===== config.mk =====
export PLATFORM = asap7
export DESIGN_NAME = nibble_serial_addsub
export DESIGN_NICKNAME = d
export VERILOG_FILES = /design/src/rtl/nibble_serial_addsub.sv
export SDC_FILE = /design/constraint.sdc
export NUM_CORES = 1
export LEC_CHECK = 0
export BUFFER_PORTS_ARGS = -buffer_cell BUFx2_ASAP7_75t_R
export CORE_ASPECT_RATIO = 1.1
export CORE_MARGIN = 0.5
export CORE_UTILIZATION = 25
export CORNER = WC
export DETAILED_ROUTE_END_ITERATION = 6
export GPL_ROUTABILITY_DRIVEN = 0
export MAX_ROUTING_LAYER = M5
export SKIP_CTS_REPAIR_TIMING = 1
export SYNTH_ARGS = -nofsm -noshare
export SYNTH_HDL_FRONTEND = slang
export SYNTH_SLANG_ARGS = --single-unit

===== constraint.sdc =====
# times in ps, capacitances in fF
create_clock -name clk -period 2320 [get_ports clk]
set_clock_uncertainty 5 [all_clocks]
set_input_delay 348 -clock clk [delete_from_list [all_inputs] [get_ports clk]]
set_output_delay 348 -clock clk [all_outputs]
set_load 3 [all_outputs]

===== src/rtl/nibble_serial_addsub.sv =====
// Nibble-serial adder/subtractor.
// A single 4-bit adder slice processes one nibble per cycle, LSB first.
// Operands are captured on accept, so the requester may change its inputs
// while the operation is running. The result is held under backpressure
// until the consumer takes it.
// WIDTH must be a multiple of 4 and at least 8.

module full_adder_4bit (
    input  logic [3:0] a,
    input  logic [3:0] b,
    input  logic       invert_b,
    input  logic       c_in,
    output logic [3:0] sum,
    output logic       c_out
);

    logic [3:0] b_eff;

    // Subtraction is A + ~B + 1; the +1 comes in through c_in on the first nibble.
    assign b_eff        = b ^ {4{invert_b}};
    assign {c_out, sum} = {1'b0, a} + {1'b0, b_eff} + {4'b0000, c_in};

endmodule

module nibble_serial_addsub #(
    parameter int WIDTH = 32
) (
    input  logic             clk,
    input  logic             rst,
    input  logic             start_valid,
    output logic             start_ready,
    input  logic [WIDTH-1:0] op_a,
    input  logic [WIDTH-1:0] op_b,
    input  logic             sub,
    output logic             result_valid,
    input  logic             result_ready,
    output logic [WIDTH-1:0] result,
    output logic             carry_out,
    output logic             overflow,
    output logic             zero,
    output logic             busy
);

    localparam int NSTEP = WIDTH / 4;
    localparam int SW    = $clog2(NSTEP);

    localparam logic [SW-1:0] LAST_STEP = SW'(NSTEP - 1);

    localparam logic [1:0] IDLE = 2'd0;
    localparam logic [1:0] RUN  = 2'd1;
    localparam logic [1:0] DONE = 2'd2;

    logic [1:0]       state_q;
    logic [WIDTH-1:0] a_q;
    logic [WIDTH-1:0] b_q;
    logic             sub_q;
    logic [SW-1:0]    step_q;
    logic             carry_q;
    logic [WIDTH-1:0] result_q;

    // Bit offset of the current nibble. clog2(4*NSTEP) == SW+2, so the width is exact.
    logic [SW+1:0]    bit_base;
    logic [3:0]       slice_sum;
    logic             slice_cout;

    assign bit_base = {step_q, 2'b00};

    full_adder_4bit u_slice (
        .a        (a_q[bit_base +: 4]),
        .b        (b_q[bit_base +: 4]),
        .invert_b (sub_q),
        .c_in     (carry_q),
        .sum      (slice_sum),
        .c_out    (slice_cout)
    );

    // Control FSM and datapath: accept in IDLE, one nibble per RUN cycle, hold in DONE.
    // NOTE: sequential state uses non-blocking assignments. Every register
    // then samples its pre-edge value, whatever order the statements are in.
    always_ff @(posedge clk) begin
        if (rst) begin
            state_q  <= IDLE;
            a_q      <= '0;
            b_q      <= '0;
            sub_q    <= 1'b0;
            step_q   <= '0;
            carry_q  <= 1'b0;
            result_q <= '0;
        end else begin
            case (state_q)
                IDLE: begin
                    if (start_valid) begin
                        a_q     <= op_a;
                        b_q     <= op_b;
                        sub_q   <= sub;
                        step_q  <= '0;
                        carry_q <= sub;
                        state_q <= RUN;
                    end
                end
                RUN: begin
                    result_q[bit_base +: 4] <= slice_sum;
                    carry_q                 <= slice_cout;
                    // Hold at the last step instead of wrapping; accept clears it anyway.
                    if (step_q == LAST_STEP) begin
                        state_q <= DONE;
                    end else begin
                        step_q <= step_q + 1'b1;
                    end
                end
                DONE: begin
                    if (result_ready) begin
                        state_q <= IDLE;
                    end
                end
                default: state_q <= IDLE;
            endcase
        end
    end

    assign start_ready  = (state_q == IDLE);
    assign result_valid = (state_q == DONE);
    assign busy         = (state_q == RUN) || (state_q == DONE);
    assign result       = result_q;

    // Flags are meaningful only while a result is presented; they are forced low otherwise.
    assign carry_out = result_valid & carry_q;
    assign overflow  = result_valid
                     & (a_q[WIDTH-1] == (b_q[WIDTH-1] ^ sub_q))
                     & (result_q[WIDTH-1] != a_q[WIDTH-1]);
    assign zero      = result_valid & (result_q == '0);

endmodule


==> results of run 1 <==
## cell type report
class / count / area (sq um) / share of cell area (%)
Multi-Input combinational cell: 347 / 35.9 / 43.5
Clock inverter: 5 / 0.758 / 0.918
Tap cell: 138 / 4.02 / 4.87
Inverter: 56 / 2.51 / 3.04
Sequential cell: 103 / 30.0 / 36.4
Clock buffer: 10 / 1.36 / 1.64
Timing Repair Buffer: 109 / 7.98 / 9.66
## sequential cells by signal, summed over array words and instances, names as in the netlist
name,count
state_q,2
a_q,32
carry_q,1
step_q,3
sub_q,1
b_q,32
result,32
## where the power goes
part	internal [mW]	switching, mW	total [mW]
Sequential	0.0444	0.00213	0.0468
Combinational	0.0106	0.0100	0.0213
Clock	0.0103	0.0150	0.0253
Total	0.0653	0.0272	0.0935
## synth_stat cells (all sizes together), types with 2 or more instances
master / number / area (sq um)
BUF: 140 / 11.0
MAJ: 2 / 0.262
DFFHQN: 103 / 30.0
OA211: 107 / 12.5
AOI21: 5 / 0.583
OR2: 15 / 1.31
OR3: 7 / 0.612
NOR2: 6 / 0.525
INV: 56 / 2.48
AND5: 2 / 0.233
NAND2: 71 / 6.21
AND4: 10 / 1.02
FA: 2 / 0.408
OA22: 2 / 0.292
OA222: 2 / 0.350
OA21: 10 / 1.02
OAI22: 2 / 0.292
AO21: 53 / 4.64
AND3: 6 / 0.525
AND2: 26 / 2.27
AO221: 2 / 0.292
XNOR2: 7 / 1.15
## logic make-up (layout without fill, tap and decap cells)
family | after synthesis | count (layout) | share of synthesized area [%]
buffers and inverters | 196 | 180 | 16.9
AO/OA/AOI/OAI | 189 | 189 | 26.2
flip-flops | 103 | 103 | 37.8
adder cells (fa/ha/maj) | 4 | 4 | 0.845
XOR/XNOR | 8 | 8 | 1.65
AND/OR/NAND/NOR | 146 | 146 | 16.5
## worst max-delay path by stage
stage	startpoint	depth (start not counted)	slack [ps]	endpoint
detailed placement	step_q[1]$_SDFFE_PP0P_	13	1446	result[15]$_SDFFE_PP0P_
CTS	step_q[1]$_SDFFE_PP0P_	13	1437	result[11]$_SDFFE_PP0P_
finish	step_q[1]$_SDFFE_PP0P_	13	1431	result[11]$_SDFFE_PP0P_
floorplan	step_q[1]$_SDFFE_PP0P_	17	1523	result[11]$_SDFFE_PP0P_
global placement	step_q[1]$_SDFFE_PP0P_	13	1453	result[3]$_SDFFE_PP0P_
global route	step_q[1]$_SDFFE_PP0P_	13	1398	result[11]$_SDFFE_PP0P_
## worst reg2reg max path: stages (launching register included)
cell and delay [ps]:
DFFHQNx2 186, INVx2 119, AO21x1 57, OA22x2 39, OA211x2 53, AO21x1 37
XNOR2x2 45, FAx1 35, INVx1 35, AO21x1 40, AO33x2 63, MAJx2 47
XNOR2x1 49, OA211x2 58
## metal layers
layer	vias to the layer above	track usage (%)	part of all wire, %	routed length [um]
M6	0	-	0	0
M3	230	11.2	46	800
M4	78	1.77	5.6	96
M5	0	2.46	5.6	96
M7	-	-	0	0
M2	2797	13.6	42	729
M1	2062	-	-	-
## through the flow
stage	worst slack (ps)	power [mW]	util (%)	hold WS (ps)
2_1_floorplan	1523	0.0684	-	119
3_3_place_gp	1453	0.0700	25.6	118
3_5_place_dp	1446	0.0700	25.6	118
4_1_cts	1437	0.0942	26.2	118
5_1_grt	1398	0.0965	26.2	120
6_report	1431	0.0935	26.2	118
==> flow_summary.json, run 1 <==
{
  "status": "complete, no violations",
  "required_ps": 2393,
  "grt_max_degree": 61,
  "worst-path-buf-inv": 2,
  "core_sq_um": 315,
  "arrival_ps": 962,
  "cts_tree": "done",
  "slowest_delay_ps": 186,
  "p_leak_nw": 1000,
  "dieArea_sq_um": 354,
  "syn_nets": 717,
  "grt_setup_unrepaired": "false",
  "via_per_inst": 6.73,
  "dr_total_vias": 5167,
  "r2r_start": "step_q[1]$_SDFFE_PP0P_",
  "hold_path_class": "flop to flop",
  "cap_violations": 0,
  "drc": 0,
  "worstMarginPinSlew_ps": 264,
  "grt_pass1_vias": 4735,
  "dp_hpwl_um": 1270,
  "crit_chain": "INVx2 -> AO21x1 -> OA22x2 -> OA211x2 -> AO21x1 -> XNOR2x2 -> FAx1 -> INVx1 -> AO21x1 -> AO33x2 -> MAJx2 -> XNOR2x1 -> OA211x2",
  "instances_no_fill": 768,
  "synth_cell_types": 38,
  "dr.pass1.iters": 4,
  "clk_path_buf_depth": 2,
  "synth_flop_cell": "DFFHQNx1",
  "slew_headroom_pct": 17.4,
  "postSynthCellCount": 646,
  "mappedNetlistArea_sq_um": 79.4,
  "min_to": "b_q[0]$_SDFFE_PP0P_",
  "clock_latency_ps": 100,
  "track_usage_pct": 7.69,
  "clock.fmax_mhz": 1130,
  "cts_buffers": 9,
  "r2r_cells": 13,
  "clk_pin_slew_ps": 50,
  "h-tree-depth": 3,
  "mostFrequentLayoutCells": "OA211x2 (107), BUFx2 (107), DFFHQNx1 (102)",
  "post-route-period-util_pct": 38.3,
  "num_rows": 69,
  "drive_gt1_share_pct": 47.5,
  "diodes": 0,
  "syn_area_per_cell_sq_um": 0.123,
  "io_pins": 107,
  "ant_nets": 0,
  "dieWidth_um": 18.0,
  "irDropWorstVdd_mv": 0.300,
  "synth_warnings": 1,
  "critPathTopFamily": "compound AO/OA/AOI/OAI gates",
  "timing.rr.end": "result[11]$_SDFFE_PP0P_",
  "async_flop_share_pct": 0,
  "root_buffer": "BUFx4",
  "drtIter0Drc": 163,
  "placed_cell_area_sq_um": 80.5,
  "finalCriticalPeriod_ps": 889,
  "finalSetupTns_ps": 0,
  "io_buffers": 106,
  "powerDensity_mw_per_mm2": 1130,
  "ys_seq_elements": 103,
  "wl_per_cell_um": 2.24,
  "placed_cells": 753,
  "critPathKind": "flop to flop",
  "setup-violations-final": 0,
  "routed_wl_um": 1720,
  "grt_pass1_wl_um": 2580,
  "die_y_um": 19.7,
  "syn_to_final_growth_pct": 4.02,
  "hold_viol": 0,
  "whs_path_depth": 2,
  "crit_path_start_kind": "flop",
  "end_kind": "flop",
  "gr-total-overflow": 0,
  "crit_top_cell": "AO21x1",
  "start_util_pct": 25.2,
  "final_cell_area_sq_um": 82.6,
  "reg2reg_setup_slack_ps": 1431,
  "slew_violations": 0,
  "clock-sinks": 103,
  "nFillCells": 1437,
  "cp_max_fo": 38,
  "yosysSeqAreaShare_pct": 37.8,
  "min-delay-start": "b_q[0]$_SDFFE_PP0P_",
  "slowest_stage": "DFFHQNx2",
  "nets": 697
}
Power figures use the tool's default switching activity.
==> run 2: changes to the inputs <==
==> constraint.sdc (replaced) <==
# times in ps, capacitances in fF
create_clock -name clk -period 810 [get_ports clk]
set_clock_uncertainty 5 [all_clocks]
set_input_delay 121.5 -clock clk [delete_from_list [all_inputs] [get_ports clk]]
set_output_delay 121.5 -clock clk [all_outputs]
set_load 3 [all_outputs]
==> flow_summary.json, run 2 (synthesis gave the netlist of run 1 again) <==
{
  "dr_total_vias": 5146,
  "drtIter0Drc": 124,
  "clock-sinks": 103,
  "p_sw_share_pct": 31.5,
  "syn_to_final_growth_pct": 5.20,
  "clock_latency_ps": 103,
  "reg2reg_setup_slack_ps": 80,
  "dr.pass1.iters": 4,
  "slew_headroom_pct": 20.0,
  "internal-power_mw": 0.181,
  "wl_per_cell_um": 2.24,
  "finalWorstSetupSlack_ps": 79.7,
  "track_usage_pct": 7.68,
  "routed_wl_um": 1740,
  "dieArea_sq_um": 354,
  "r2r_cells": 12,
  "grt_pass1_wl_um": 2570,
  "setup-violations-final": 0,
  "hold_path_class": "input port to flop",
  "root_buffer": "BUFx4",
  "slew_violations": 0,
  "grt_max_degree": 73,
  "arrival_ps": 806,
  "finalSetupTns_ps": 0,
  "diodes": 0,
  "gr-total-overflow": 0,
  "hold_viol": 0,
  "die_y_um": 19.7,
  "critPathCapture": "result[19]$_SDFFE_PP0P_",
  "status": "complete, no violations",
  "final_util_pct": 26.5,
  "cts_tree": "done",
  "mostFrequentLayoutCells": "BUFx2 (113), OA211x2 (107), DFFHQNx1 (102)",
  "grt_pass1_vias": 4743,
  "io_pins": 107,
  "p_seq_share_pct": 50.2,
  "powerDensity_mw_per_mm2": 3170,
  "cp-startpoint": "step_q[1]$_SDFFE_PP0P_",
  "final_common_cell": "BUFx2",
  "dp_slack_ps": 82.0,
  "io_buffers": 106,
  "crit_cells": 12,
  "crit_chain": "BUFx2 -> NAND2x1 -> OA211x2 -> AO21x1 -> XNOR2x2 -> FAx1 -> INVx1 -> AO21x1 -> AO33x2 -> MAJx2 -> XNOR2x1 -> OA211x2",
  "dp_hpwl_um": 1290,
  "switching_power_mw": 0.0836,
  "num_rows": 69,
  "worstMarginPinSlew_ps": 256,
  "clock.fmax_mhz": 1370,
  "crit_path_start_kind": "flop",
  "slowest_stage": "DFFHQNx2",
  "dieWidth_um": 18.0,
  "cap_violations": 0,
  "drc": 0,
  "post-route-period-util_pct": 90.2,
  "power_frac_clock_pct": 27.0,
  "timing.rr.end": "result[19]$_SDFFE_PP0P_",
  "cp_max_fo": 13,
  "critPathKind": "flop to flop",
  "slowest_delay_ps": 117,
  "irDropWorstVdd_mv": 0.786,
  "end_kind": "flop",
  "p_leak_nw": 1010,
  "grt_setup_unrepaired": "false",
  "required_ps": 885,
  "h-tree-depth": 3,
  "clk_path_buf_depth": 2,
  "start_util_pct": 25.2,
  "cts_buffers": 9,
  "ant_nets": 0,
  "via_per_inst": 6.64,
  "hold_ws_ps": 40.3,
  "worst-path-buf-inv": 2,
  "nets": 703,
  "power_mw": 0.265,
  "critPathTopFamily": "compound AO/OA/AOI/OAI gates",
  "clk_pin_slew_ps": 57,
  "r2r_start": "step_q[1]$_SDFFE_PP0P_",
  "core_sq_um": 315,
  "drive_gt1_share_pct": 48.0,
  "finalCriticalPeriod_ps": 730,
  "power_frac_comb_pct": 22.9
}
==> run 2: changes by cell type in the layout (fill, tap and decap cells not counted), sizes merged <==
| cell | change |
|---|---|
| BUF | +5 |
| CKINVDC | +3 |
| INV | -1 |
==> run 2: per-layer routing <==
| layer | track usage, % | wire [um] | up-vias |
|---|---|---|---|
| M7 | - | 0 | - |
| M1 | - | - | 2074 |
| M5 | 2.07 | 66 | 0 |
| M2 | 14.1 | 749 | 2770 |
| M6 | - | 0 | 0 |
| M4 | 1.50 | 92 | 74 |
| M3 | 11.2 | 830 | 228 |
==> run 2: how the worst min path moves through the flow <==
stage,from,endpoint,slack (ps),cells after the start
final,rst,state_q[1]$_SDFFE_PP0P_,40,2
after global placement,b_q[14]$_SDFFE_PP0P_,b_q[14]$_SDFFE_PP0P_,117,2
after detailed placement,b_q[14]$_SDFFE_PP0P_,b_q[14]$_SDFFE_PP0P_,117,2
after floorplan,state_q[0]$_SDFFE_PP0P_,step_q[0]$_SDFFE_PP0P_,119,2
after global routing,rst,state_q[1]$_SDFFE_PP0P_,33,2
after CTS,rst,state_q[1]$_SDFFE_PP0P_,38,2
==> run 2: power by group through the flow <==
stage          clock (mW)  sequential (mW)  combinational (mW)
4_1_cts            0.0725            0.133              0.0613
3_5_place_dp            0            0.138              0.0610
5_1_grt            0.0762            0.134              0.0641
6_report           0.0715            0.133              0.0606
3_3_place_gp            0            0.138              0.0608
2_1_floorplan           0            0.137              0.0570
==> run 2: area by class of cell <==
cell class / instances / area, sq um
Fill cell: 1461 / 231
Multi-Input combinational cell: 347 / 35.9
Sequential cell: 103 / 30.0
Timing Repair Buffer: 115 / 8.44
Tap cell: 138 / 4.02
Inverter: 56 / 2.51
Clock inverter: 7 / 1.66
Clock buffer: 9 / 0.919
==> run 2: worst reg2reg max path, delay by kind of cell (launching register included) <==
kind / cells / stage delay, ps
AND/OR/NAND/NOR: 1 / 58
buffers and inverters: 2 / 101
AO/OA/AOI/OAI: 5 / 240
adder cells (fa/ha/maj): 2 / 82
XOR/XNOR: 2 / 106
flip-flops: 1 / 117
==> run 2: metrics by stage <==
| step | cells | instance area [sq um] |
|---|---|---|
| 5_1_grt | 775 | 83.5 |
| 6_report | 775 | 83.5 |
| 4_1_cts | 775 | 83.5 |
| 2_1_floorplan | 646 | 79.4 |
| 3_5_place_dp | 759 | 80.9 |
| 3_3_place_gp | 759 | 80.9 |
==> run 3: changes to the inputs <==
--- a/config.mk
+++ b/config.mk
@@ -13,6 +13,7 @@
 export DETAILED_ROUTE_END_ITERATION = 6
 export GPL_ROUTABILITY_DRIVEN = 0
 export MAX_ROUTING_LAYER = M5
+export PLACE_DENSITY = 0.49
 export SKIP_CTS_REPAIR_TIMING = 1
 export SYNTH_ARGS = -nofsm -noshare
 export SYNTH_HDL_FRONTEND = slang
==> flow_summary.json, run 3 (synthesis gave the netlist of run 1 again) <==
{
  "p_leak_nw": 1000,
  "grt_setup_unrepaired": "false",
  "grt_max_degree": 73,
  "crit_path_start_kind": "flop",
  "cap_violations": 0,
  "slew_headroom_pct": 20.4,
  "dieWidth_um": 18.0,
  "clock_latency_ps": 103,
  "crit_chain": "BUFx5 -> NAND2x1 -> OA211x2 -> AO21x1 -> XNOR2x2 -> FAx1 -> INVx1 -> AO21x1 -> AO33x2 -> MAJx2 -> XNOR2x1 -> OA211x2",
  "slowest_stage": "DFFHQNx2",
  "hold_viol": 0,
  "dp_hpwl_um": 1310,
  "grt_pass1_wl_um": 2640,
  "final_cell_area_sq_um": 83.4,
  "grt_pass1_vias": 4823,
  "ant_nets": 0,
  "cts_buffers": 9,
  "cp_max_fo": 35,
  "root_buffer": "BUFx4",
  "io_pins": 107,
  "clock.fmax_mhz": 1350,
  "slew_violations": 0,
  "critPathKind": "flop to flop",
  "setup-violations-final": 0,
  "drive_gt1_share_pct": 47.9,
  "worstMarginPinSlew_ps": 255,
  "required_ps": 885,
  "wl_per_cell_um": 2.30,
  "status": "complete, no violations",
  "arrival_ps": 816,
  "finalCriticalPeriod_ps": 740,
  "r2r_cells": 12,
  "via_per_inst": 6.74,
  "placed_cell_area_sq_um": 80.8,
  "reg2reg_setup_slack_ps": 70,
  "io_buffers": 106,
  "gr-total-overflow": 0,
  "hold_path_class": "input port to flop",
  "core_sq_um": 315,
  "die_y_um": 19.7,
  "mostFrequentLayoutCells": "BUFx2 (110), OA211x2 (107), DFFHQNx1 (102)",
  "dr_total_vias": 5207,
  "final_common_cell": "BUFx2",
  "h-tree-depth": 3,
  "syn_to_final_growth_pct": 5.01,
  "start_util_pct": 25.2,
  "irDropWorstVdd_mv": 0.754,
  "routed_wl_um": 1780,
  "end_kind": "flop",
  "post-route-period-util_pct": 91.4,
  "drc": 0,
  "track_usage_pct": 7.96,
  "whs_path_depth": 2,
  "finalSetupTns_ps": 0,
  "dieArea_sq_um": 354,
  "drtIter0Drc": 118,
  "nFillCells": 1449,
  "diodes": 0,
  "dr.pass1.iters": 3,
  "nets": 701,
  "slowest_delay_ps": 111,
  "num_rows": 69,
  "powerDensity_mw_per_mm2": 3170,
  "clk_path_buf_depth": 2,
  "clk_pin_slew_ps": 51,
  "clock-sinks": 103,
  "cts_tree": "done"
}
-- run 3: metal layers --
metal / up-vias / global-route usage, % / wire, um
M1: 2071 / - / -
M2: 2802 / 14.7 / 773
M3: 259 / 12.0 / 856
M4: 75 / 1.34 / 88
M5: 0 / 1.85 / 60
M6: 0 / - / 0
M7: - / - / 0
-- run 3: per-stage QoR --
stage	total power, mW	setup slack (ps)	util [%]	instances	hold WS, ps
2_1_floorplan	0.194	12.8	-	646	119
3_3_place_gp	0.199	84.0	25.7	757	118
3_5_place_dp	0.199	75.9	25.7	757	118
4_1_cts	0.266	69.1	26.5	773	39.4
5_1_grt	0.274	49.9	26.5	773	39.5
6_report	0.264	69.6	26.5	773	45.4
-- run 3: where the power goes --
group          leakage, nW  switching [mW]  internal (mW)
Clock                 31.0          0.0482         0.0221
Combinational          693          0.0298         0.0304
Sequential             281         0.00552          0.127
Total                 1000          0.0835          0.180
-- run 3: final cells by class --
cell class                 count  area [sq um]  share of cell area [%]
clock buffer                   9         0.919                    1.10
timing repair buffer         113          8.34                    10.0
clock inverter                 7          1.62                    1.94
inverter                      56          2.51                    3.01
tap                          138          4.02                    4.83
multi-input combinational    347          35.9                    43.1
sequential                   103          30.0                    36.0
-- run 3: final timing paths --
kind	start	to
min reg2reg	b_q[0]$_SDFFE_PP0P_	b_q[0]$_SDFFE_PP0P_
min	rst	state_q[1]$_SDFFE_PP0P_
max reg2reg	step_q[1]$_SDFFE_PP0P_	result[23]$_SDFFE_PP0P_
max	step_q[1]$_SDFFE_PP0P_	result[23]$_SDFFE_PP0P_
-- run 3: critical path: cells and delay by family (launching register included) --
family                   cells  cell delay, ps
AO/OA/AOI/OAI                5             242
XOR/XNOR                     2             110
adder cells (fa/ha/maj)      2              81
buffers and inverters        2             107
flip-flops                   1             111
AND/OR/NAND/NOR              1              60
